$ cat src/rtl/uart_tx_arbiter.sv
// Round-robin arbiter that hands one byte at a time from NUM_REQ requesters
// to a single UART transmitter, tracking the transmitter's busy handshake.
module uart_tx_arbiter #(
  parameter int unsigned NUM_REQ      = 4,
  parameter int unsigned BUSY_TIMEOUT = 7
) (
  input  logic                   clk,
  input  logic                   rst_n,
  input  logic [NUM_REQ-1:0]     req,
  input  logic [8*NUM_REQ-1:0]   req_data,
  output logic [NUM_REQ-1:0]     ack,
  output logic                   tx_start,
  output logic [7:0]             tx_data,
  input  logic                   tx_busy,
  output logic [2:0]             grant_id,
  output logic                   frame_done,
  output logic                   err_timeout
);

  localparam int unsigned IDW    = 3;
  localparam int unsigned MAXREQ = 8;
  localparam int unsigned BW     = 8;
  localparam int unsigned DATAW  = MAXREQ * BW;
  localparam int unsigned CNTW   = 4;

  typedef enum logic [1:0] {
    IDLE      = 2'd0,
    WAIT_BUSY = 2'd1,
    WAIT_DONE = 2'd2,
    GAP       = 2'd3
  } state_t;

  state_t            state;
  logic [IDW-1:0]    last;
  logic [CNTW-1:0]   wait_cnt;

  logic [MAXREQ-1:0] req_ext;
  logic [DATAW-1:0]  data_ext;
  logic              win_valid;
  logic [IDW-1:0]    win_idx;
  logic [IDW-1:0]    pos;
  logic [MAXREQ-1:0] win_onehot;

  // Zero-extend to the maximum requester count so indices are always 3 bits.
  assign req_ext    = MAXREQ'(req);
  assign data_ext   = DATAW'(req_data);
  assign win_onehot = MAXREQ'(1) << win_idx;

  // (base + off) mod NUM_REQ for off in 1..NUM_REQ.
  function automatic logic [IDW-1:0] next_pos(input logic [IDW-1:0] base,
                                              input logic [IDW:0]   off);
    logic [IDW:0] sum;
    sum = {1'b0, base} + off;
    if (sum >= (IDW+1)'(NUM_REQ)) begin
      sum = sum - (IDW+1)'(NUM_REQ);
    end
    return sum[IDW-1:0];
  endfunction

  // Scan from farthest to nearest so the nearest requester after last wins.
  always_comb begin
    win_valid = 1'b0;
    win_idx   = '0;
    pos       = '0;
    for (int i = int'(NUM_REQ); i >= 1; i--) begin
      pos = next_pos(last, (IDW+1)'(i));
      if (req_ext[pos]) begin
        win_valid = 1'b1;
        win_idx   = pos;
      end
    end
  end

  always_ff @(posedge clk) begin
    if (!rst_n) begin
      state       <= IDLE;
      ack         <= '0;
      tx_start    <= 1'b0;
      tx_data     <= 8'h00;
      grant_id    <= '0;
      frame_done  <= 1'b0;
      err_timeout <= 1'b0;
      wait_cnt    <= '0;
      last        <= IDW'(NUM_REQ - 1);
    end else begin
      ack         <= '0;
      tx_start    <= 1'b0;
      frame_done  <= 1'b0;
      err_timeout <= 1'b0;
      case (state)
        IDLE: begin
          if (win_valid) begin
            tx_start <= 1'b1;
            ack      <= NUM_REQ'(win_onehot);
            tx_data  <= data_ext[{win_idx, 3'b000} +: BW];
            grant_id <= win_idx;
            last     <= win_idx;
            wait_cnt <= '0;
            state    <= WAIT_BUSY;
          end
        end
        WAIT_BUSY: begin
          if (tx_busy) begin
            state <= WAIT_DONE;
          end else if (wait_cnt == CNTW'(BUSY_TIMEOUT - 1)) begin
            // Transmitter never acknowledged the start pulse; give up on it.
            wait_cnt    <= wait_cnt + CNTW'(1);
            err_timeout <= 1'b1;
            state       <= IDLE;
          end else begin
            wait_cnt <= wait_cnt + CNTW'(1);
          end
        end
        WAIT_DONE: begin
          if (!tx_busy) begin
            frame_done <= 1'b1;
            state      <= GAP;
          end
        end
        GAP: begin
          state <= IDLE;
        end
        default: begin
          state <= IDLE;
        end
      endcase
    end
  end

endmodule

$ cat config.mk
export PLATFORM = ihp-sg13g2
export DESIGN_NAME = uart_tx_arbiter
export DESIGN_NICKNAME = d
export VERILOG_FILES = /design/src/rtl/uart_tx_arbiter.sv
export SDC_FILE = /design/constraint.sdc
export NUM_CORES = 1
export LEC_CHECK = 0
export BUFFER_PORTS_ARGS = -buffer_cell sg13g2_buf_4
export CAP_MARGIN = 25
export CORE_MARGIN = 22
export CORE_UTILIZATION = 55
export CTS_CLUSTER_DIAMETER = 120
export CTS_CLUSTER_SIZE = 6
export DETAILED_ROUTE_END_ITERATION = 7
export HOLD_SLACK_MARGIN = 0.02
export PLACE_DENSITY = 0.95
export SLEW_MARGIN = 20
export SYNTH_ARGS = -nofsm -noshare
export SYNTH_HDL_FRONTEND = slang
export SYNTH_SLANG_ARGS = --single-unit
$ cat constraint.sdc
create_clock -name clk -period 2.1 [get_ports clk]
set_input_delay 0.525 -clock clk [delete_from_list [all_inputs] [get_ports clk]]
set_output_delay 0.525 -clock clk [all_outputs]
set_load 0.03 [all_outputs]
==> metrics.md, run 1 <==
| Metric | Value |
|---|---|
| Slew @ Worst Pin | 0.287 ns |
| Die extent in y | 114 um |
| Total global-route track usage | 0.0664 |
| Top cell types by occurrence after synthesis | dfrbpq_1 (25), o21ai_1 (21), nand3_1 (18) |
| Post-Syn Instances | 176 |
| Count of unique library cells instantiated by Yosys | 31 |
| Max_slew headroom | 0.885 |
| Final count of hold timing violations | 0 |
| Length of the first detailed-routing pass in iterations | 4 |
| Worst Setup Slack post-DPL | 0.385 ns |
| Initial cell density of the core | 0.569 |
| Complex-gate fraction of the synthesized area | 0.200 |
| Final critical-path share of the clock period | 0.735 |
| Global-route wire length before repair | 9.34 mm |
| Number of port buffers | 55 |
| Primary flip-flop cell chosen by synthesis mapping | dfrbpq_1 |
| Pin count of the biggest net entering global routing | 9 |
| Layout overhead on the synthesized area | 38.7% |
| Total half-perimeter wirelength after legalization and detailed placement | 5.13 mm |
| Area share of the leading cell type in the synthesized netlist | 0.455 |
| Launching point of the worst reg2reg path | state[0]$_SDFFE_PN0P_ |
| Longest Clk Path Bufs | 2 |
| Class of the worst hold path | register to register |
| Post-cts hold buffer count | 0 |
| Simple-gate area share of the yosys netlist | 0.259 |
| Share of post-route cells with drive strength above 1 | 0.250 |
| Slew Viols, Final | 0 |
| TritonCTS clock tree | built |
| Post-CTS resize count | 0 |
| Cell Area, Synth | 2690 um^2 |
| Root buffer cell | buf_4 |
| Combinational family with the most area after synthesis | simple AND/OR/NAND/NOR gates |
| Detail Route Antenna Nets | 0 |
| Total leakage power | 86.7 nW |
| Area of the die | 13000 um^2 |
| Post-route minimum period | 1.54 ns |
| TritonCTS Buffers | 5 |
| Routed wire length | 6.11 mm |
| Origin of the worst min-delay path | grant_id[0]$_SDFFE_PN0P_ |
| Antenna violations before repair | 0 |
| Final-stage net count | 302 |
| Global route overflow | 0 |
| Number of max-fanout violations in the final report | 0 |
| Crit. Startpoint | req[3] |
| Data required time at the worst endpoint | 2.18 ns |
| H-Tree Depth | 2 |
| Post-DR wirelength/cell | 23.2 um |
| Maximum clock frequency | 648 MHz |
| Core Rows | 18 |
| Number of global-route vias before repair | 1489 |
| Multiplexer share of the synthesized area | 0 |
| Smallest hold slack | 0.327 ns |
| RSZ-0062 raised after global routing | false |
| Post-CTS setup buffer count | 0 |
| Pwr/cell area | 325 nW/um^2 |
| Maximum vdd drop | 2.82 mV |
| Count of state elements after synthesis | 25 |
| Number of clock sinks | 25 |
| Result of the run | finished, final reports clean |
| Clock latency on the worst-skew pair | 0.19 ns |
| Worst-path fanout max | 7 |
| Fraction of the yosys area taken by sequential cells | 0.455 |
| Xor and xnor fraction of the mapped netlist area | 0.0162 |
| Post-route setup slack | 0.557 ns |
| Worst-case clock skew | 0.00366 ns |
| Post-route setup TNS | 0 ns |
| Setup Viol. Count Final | 0 |
| Core footprint | 4740 um^2 |
| Post-synth top area cell | dfrbpq_1 |
| Category of the worst setup path capture point | register |
| Crit Path Class | input pin to register |
| Yosys synthesis warning count | 1 |
| Global placer's final weighted congestion | 0.515 |
| Clock-pin slew on the worst setup and hold paths | 0.04 ns |
| Ratio of routed vias to standard cells | 5.66 |
| DR DRC count | 0 |
| Arr. time, crit path | 1.62 ns |
| Die boundary width | 114 um |
| Number of DRC markers after the initial detailed-route iteration | 110 |
| Leading cell types by total area after synthesis | dfrbpq_1 (45%), o21ai_1 (7.1%), nand3_1 (6.1%), a221oi_1 (4.9%), a21oi_1 (4.4%) |
| Max-cap check violation count | 0 |
| Antenna cell count | 0 |
| Startpoint Class | input pin |
| Number of well taps | 0 |
| Most common cell in the netlist | dfrbpq_1 |
| Syn Area/Cell | 15.3 um^2 |
| Number of vias after detailed routing | 1495 |
| Fill cell instance count of the final layout | 216 |
| Number of placed I/O pins | 57 |
-- cell families after synthesis --
| kind of cell | count (synthesis) |
|---|---|
| and+or+nand+nor | 73 |
| AOI/OAI and AO/OA | 51 |
| DFF | 25 |
| buffers and inverters | 22 |
| xor gates and xnor gates | 3 |
| other | 2 |
-- stage by stage --
| step | total power [mW] | area [um^2] | utilization | std cells |
|---|---|---|---|---|
| 6_report | 1.21 | 3730 | 0.789 | 264 |
| 5_1_grt | 1.26 | 3730 | 0.789 | 264 |
| 4_1_cts | 1.22 | 3730 | 0.789 | 264 |
| 3_5_place_dp | 1.03 | 3650 | 0.770 | 256 |
| 3_3_place_gp | 1.02 | 3650 | 0.770 | 256 |
| 2_1_floorplan | 0.903 | 2870 | - | 200 |
-- sequential cells by signal (all words and copies together), names as in the netlist --
name / count
ack: 4
err_timeout: 1
frame_done: 1
grant_id: 2
last: 2
state: 2
tx_data: 8
tx_start: 1
wait_cnt: 4
-- worst max-delay path, stage by stage --
cell,delay [ns]
buf_4,0.08
nor4_2,0.06
nor3_2,0.19
nand2_2,0.14
inv_2,0.05
nand4_1,0.24
buf_2,0.18
a21oi_1,0.07
or3_1,0.09
-- power by group --
part           internal (mW)  switching, mW
clock                 0.0923          0.102
combinational          0.131          0.164
sequential             0.706         0.0181
-- routing by layer --
| layer | GRT usage | wire [um] | share of wire |
|---|---|---|---|
| Metal2 | 0.187 | 3540 | 0.58 |
| Metal3 | 0.0920 | 2470 | 0.40 |
| Metal4 | 0 | 104 | 0.017 |
| Metal5 | 0 | 0 | 0 |
-- final timing paths --
check	endpoint	slack (ns)	cells after the start
min reg2reg	grant_id[0]$_SDFFE_PN0P_	0.33	1
min	grant_id[0]$_SDFFE_PN0P_	0.33	1
max reg2reg	tx_data[6]$_SDFFE_PN0P_	0.75	7
max	tx_data[6]$_SDFFE_PN0P_	0.56	9
-- layout make-up --
class / instances / area, um^2 / area share
multi-input combinational: 127 / 1280 / 0.343
sequential: 25 / 1220 / 0.328
timing repair buffer: 69 / 902 / 0.241
tie: 26 / 189 / 0.0505
clock buffer: 5 / 72.6 / 0.0194
inverter: 9 / 50.8 / 0.0136
clock inverter: 3 / 16.3 / 0.00437
-- cell usage in the layout (no fill, tap or decap), drive strengths merged --
master	count
buf	74
a221oi	9
or3	8
nor4	2
nor3	6
xnor2	1
nand2b	5
inv	12
tiehi	25
and2	10
a21oi	14
nand4	3
a21o	5
nor2b	3
a22oi	2
o21ai	21
nor2	13
nand3	18
dfrbpq	25
xor2	2
tielo	1
or2	1
nand2	3
and3	1
No activity file was read; power rests on OpenSTA's default activity.
==> run 2, diff against run 1 <==
--- a/config.mk
+++ b/config.mk
@@ -8,12 +8,12 @@
 export BUFFER_PORTS_ARGS = -buffer_cell sg13g2_buf_4
 export CAP_MARGIN = 25
 export CORE_MARGIN = 22
-export CORE_UTILIZATION = 55
+export CORE_UTILIZATION = 51
 export CTS_CLUSTER_DIAMETER = 120
 export CTS_CLUSTER_SIZE = 6
 export DETAILED_ROUTE_END_ITERATION = 7
 export HOLD_SLACK_MARGIN = 0.02
-export PLACE_DENSITY = 0.95
+export PLACE_DENSITY = 0.89
 export SLEW_MARGIN = 20
 export SYNTH_ARGS = -nofsm -noshare
 export SYNTH_HDL_FRONTEND = slang
==> constraint.sdc (replaced) <==
create_clock -name clk -period 1.5 [get_ports clk]
set_input_delay 0.375 -clock clk [delete_from_list [all_inputs] [get_ports clk]]
set_output_delay 0.375 -clock clk [all_outputs]
set_load 0.03 [all_outputs]
==> run 2 against run 1 <==
  * Combinational power increased by 47%
  * Sequential share of layout area is 0.59 points lower
  * Hold slack worse by 0.0075 ns
  * Sequential power is 40% higher
  * Critical path depth decreased by 2
  * Largest power group unchanged
==> metrics.md, run 2 (synthesis gave the netlist of run 1 again) <==
| Metric | Value |
|---|---|
| Result of the run | finished, final reports clean (unchanged) |
| Data required time at the worst endpoint | 1.58 ns (was 2.18 ns) |
| Global route overflow | 0 (unchanged) |
| Post-cts hold buffer count | 0 (unchanged) |
| Initial cell density of the core | 0.517 (was 0.569) |
| Clock-pin slew on the worst setup and hold paths | 0.05 ns (was 0.04 ns) |
| Max_slew headroom | 0.913 (was 0.885) |
| Number of port buffers | 55 (unchanged) |
| Post-CTS setup buffer count | 0 (unchanged) |
| Most frequent cells in the layout | buf_4 (61), dfrbpq_1 (25), tiehi (25) (was buf_4 (60), dfrbpq_1 (25), tiehi (25)) |
| Core footprint | 5210 um^2 (was 4740 um^2) |
| Number of vias after detailed routing | 1529 (was 1495) |
| Slew @ Worst Pin | 0.217 ns (was 0.287 ns) |
| Power share of the sequential group | 0.587 (was 0.596) |
| TritonCTS Buffers | 5 (unchanged) |
| Slew Viols, Final | 0 (unchanged) |
| Maximum vdd drop | 3.08 mV (was 2.82 mV) |
| Arr. time, crit path | 1.46 ns (was 1.62 ns) |
| RSZ-0062 raised after global routing | false (unchanged) |
| Die extent in y | 117 um (was 114 um) |
| Antenna violations before repair | 0 (unchanged) |
| Most common cell after layout, fill and taps aside | buf_4 (unchanged) |
| Category of the worst setup path capture point | register (unchanged) |
| Register bank with the most flops | tx_data (unchanged) |
| Clock latency on the worst-skew pair | 0.19 ns (about the same) |
| Crit path cell chain | buf_4, nor2b_1, a21o_1, buf_1, o21ai_1, a221oi_1, or3_1 (was buf_4, nor4_2, nor3_2, nand2_2, inv_2, nand4_1, buf_2, a21oi_1, or3_1) |
| Max-cap check violation count | 0 (unchanged) |
| P_sw | 0.413 mW (was 0.285 mW) |
| Internal power of the cells | 1.32 mW (was 0.929 mW) |
| Switching part of the total | 0.239 (was 0.235) |
| Share of post-route cells with drive strength above 1 | 0.257 (was 0.250) |
| Number of well taps | 0 (unchanged) |
| Routed wire length | 6.61 mm (was 6.11 mm) |
| Root buffer cell | buf_4 (unchanged) |
| Ratio of routed vias to standard cells | 5.71 (was 5.66) |
| Startpoint Class | input pin (unchanged) |
| FF-to-FF path depth | 6 (was 7) |
| Placed Cells | 260 (was 256) |
| Critical Path Max Stage Delay | 0.21 ns (was 0.24 ns) |
| Total global-route track usage | 0.0679 (was 0.0664) |
| Detail Route Antenna Nets | 0 (unchanged) |
| Total half-perimeter wirelength after legalization and detailed placement | 5.61 mm (was 5.13 mm) |
| Largest register FFs | 8 (unchanged) |
| Final Instance Count excl. Fillers | 268 (was 264) |
| Fill cell instance count of the final layout | 254 (was 216) |
| Slowest stage cell, crit path | a21o_1 (was nand4_1) |
| Core Rows | 19 (was 18) |
| Post-CTS resize count | 0 (unchanged) |
| Final critical-path share of the clock period | 0.923 |
| Worst-path fanout max | 8 (was 7) |
| Largest registers in the final layout | tx_data: 8 flops, ack: 4 flops, wait_cnt: 4 flops (unchanged) |
| Crit Path Class | input pin to register (unchanged) |
| Pwr/cell area | 455 nW/um^2 (was 325 nW/um^2) |
| Layout overhead on the synthesized area | 41.2% (was 38.7%) |
| Smallest hold slack | 0.320 ns (was 0.327 ns) |
| Class of the worst hold path | register to register (unchanged) |
| Post-route minimum period | 1.38 ns |
| TritonCTS clock tree | built (unchanged) |
| Number of DRC markers after the initial detailed-route iteration | 75 (was 110) |
| Global placer's final weighted congestion | 0.558 (was 0.515) |
| Global-route wire length before repair | 10.4 mm (was 9.34 mm) |
| Total leakage power | 112 nW (was 86.7 nW) |
| Final-stage net count | 306 (was 302) |
| Number of placed I/O pins | 57 (unchanged) |
| Longest Clk Path Bufs | 2 (unchanged) |
| Slack of the worst reg-to-reg path | 0.21 ns (was 0.75 ns) |
| DR DRC count | 0 (unchanged) |
| Final count of hold timing violations | 0 (unchanged) |
| H-Tree Depth | 2 (unchanged) |
| Setup Viol. Count Final | 0 (unchanged) |
| Number of global-route vias before repair | 1572 (was 1489) |
| Maximum clock frequency | 722 MHz |
| Area of the die | 13600 um^2 (was 13000 um^2) |
| Clock share of power | 0.162 (was 0.160) |
| Number of cells on the worst hold path | 1 (unchanged) |
| Share of total power in combinational logic | 0.251 (was 0.243) |
| Pin count of the biggest net entering global routing | 9 (unchanged) |
| Number of max-fanout violations in the final report | 0 (unchanged) |
| Worst-case clock skew | 0.00579 ns (was 0.00366 ns) |
| Length of the first detailed-routing pass in iterations | 4 (unchanged) |
| Die boundary width | 117 um (was 114 um) |
| Antenna cell count | 0 (unchanged) |
| Number of clock sinks | 25 (unchanged) |
| Post-DR wirelength/cell | 24.7 um (was 23.2 um) |
## run 2: changes by cell type in the layout (fill, tap and decap cells not counted), sizes merged
cell / previous run / this run
buf: 74 / 78
## run 2: cell type report
type                    instances  area [um^2]  area share
tie cells                      26          189      0.0496
multi-input cells             127         1280       0.336
clock buffers                   5         72.6      0.0191
flip-flops and latches         25         1220       0.322
inverters                       9         50.8      0.0134
clock inverters                 3         16.3     0.00429
repair buffers                 73          971       0.255
## run 2: stage by stage
step                total power [mW]  worst slack (ns)  cell area [um^2]  setup TNS [ns]  utilization
floorplan                       1.26             0.292              2870               0            -
global placement                1.45            0.0278              3710               0        0.713
detailed placement              1.46           -0.0147              3710         -0.0147        0.713
CTS                             1.73             0.149              3800               0        0.731
global route                    1.80            0.0791              3800               0        0.731
finish                          1.73             0.115              3800               0        0.731
## run 2: worst paths after layout
kind / from / end
hold / removal: grant_id[0]$_SDFFE_PN0P_ / grant_id[0]$_SDFFE_PN0P_
setup / recovery: req[1] / tx_data[0]$_SDFFE_PN0P_
setup reg to reg: last[0]$_SDFFE_PN1P_ / tx_data[0]$_SDFFE_PN0P_
hold reg to reg: grant_id[0]$_SDFFE_PN0P_ / grant_id[0]$_SDFFE_PN0P_
## run 2: worst max-delay path: cells and delay by family
kind / cells / cell delay [ns]
AO/OA/AOI/OAI: 3 / 0.53
AND/OR/NAND/NOR: 2 / 0.28
buffers and inverters: 2 / 0.27
## run 2: power groups by stage
stage	logic (mW)	registers [mW]	clock network [mW]
floorplan	0.195	1.07	0
global placement	0.421	1.02	0
detailed placement	0.431	1.03	0
CTS	0.432	1.02	0.284
global route	0.469	1.02	0.310
finish	0.434	1.01	0.280
## run 2: routing by layer
layer / routed length [um] / share of wire / global-route usage
Metal5: 0 / 0 / 0
Metal4: 144 / 0.022 / 0
Metal3: 2730 / 0.41 / 0.0975
Metal2: 3730 / 0.56 / 0.186
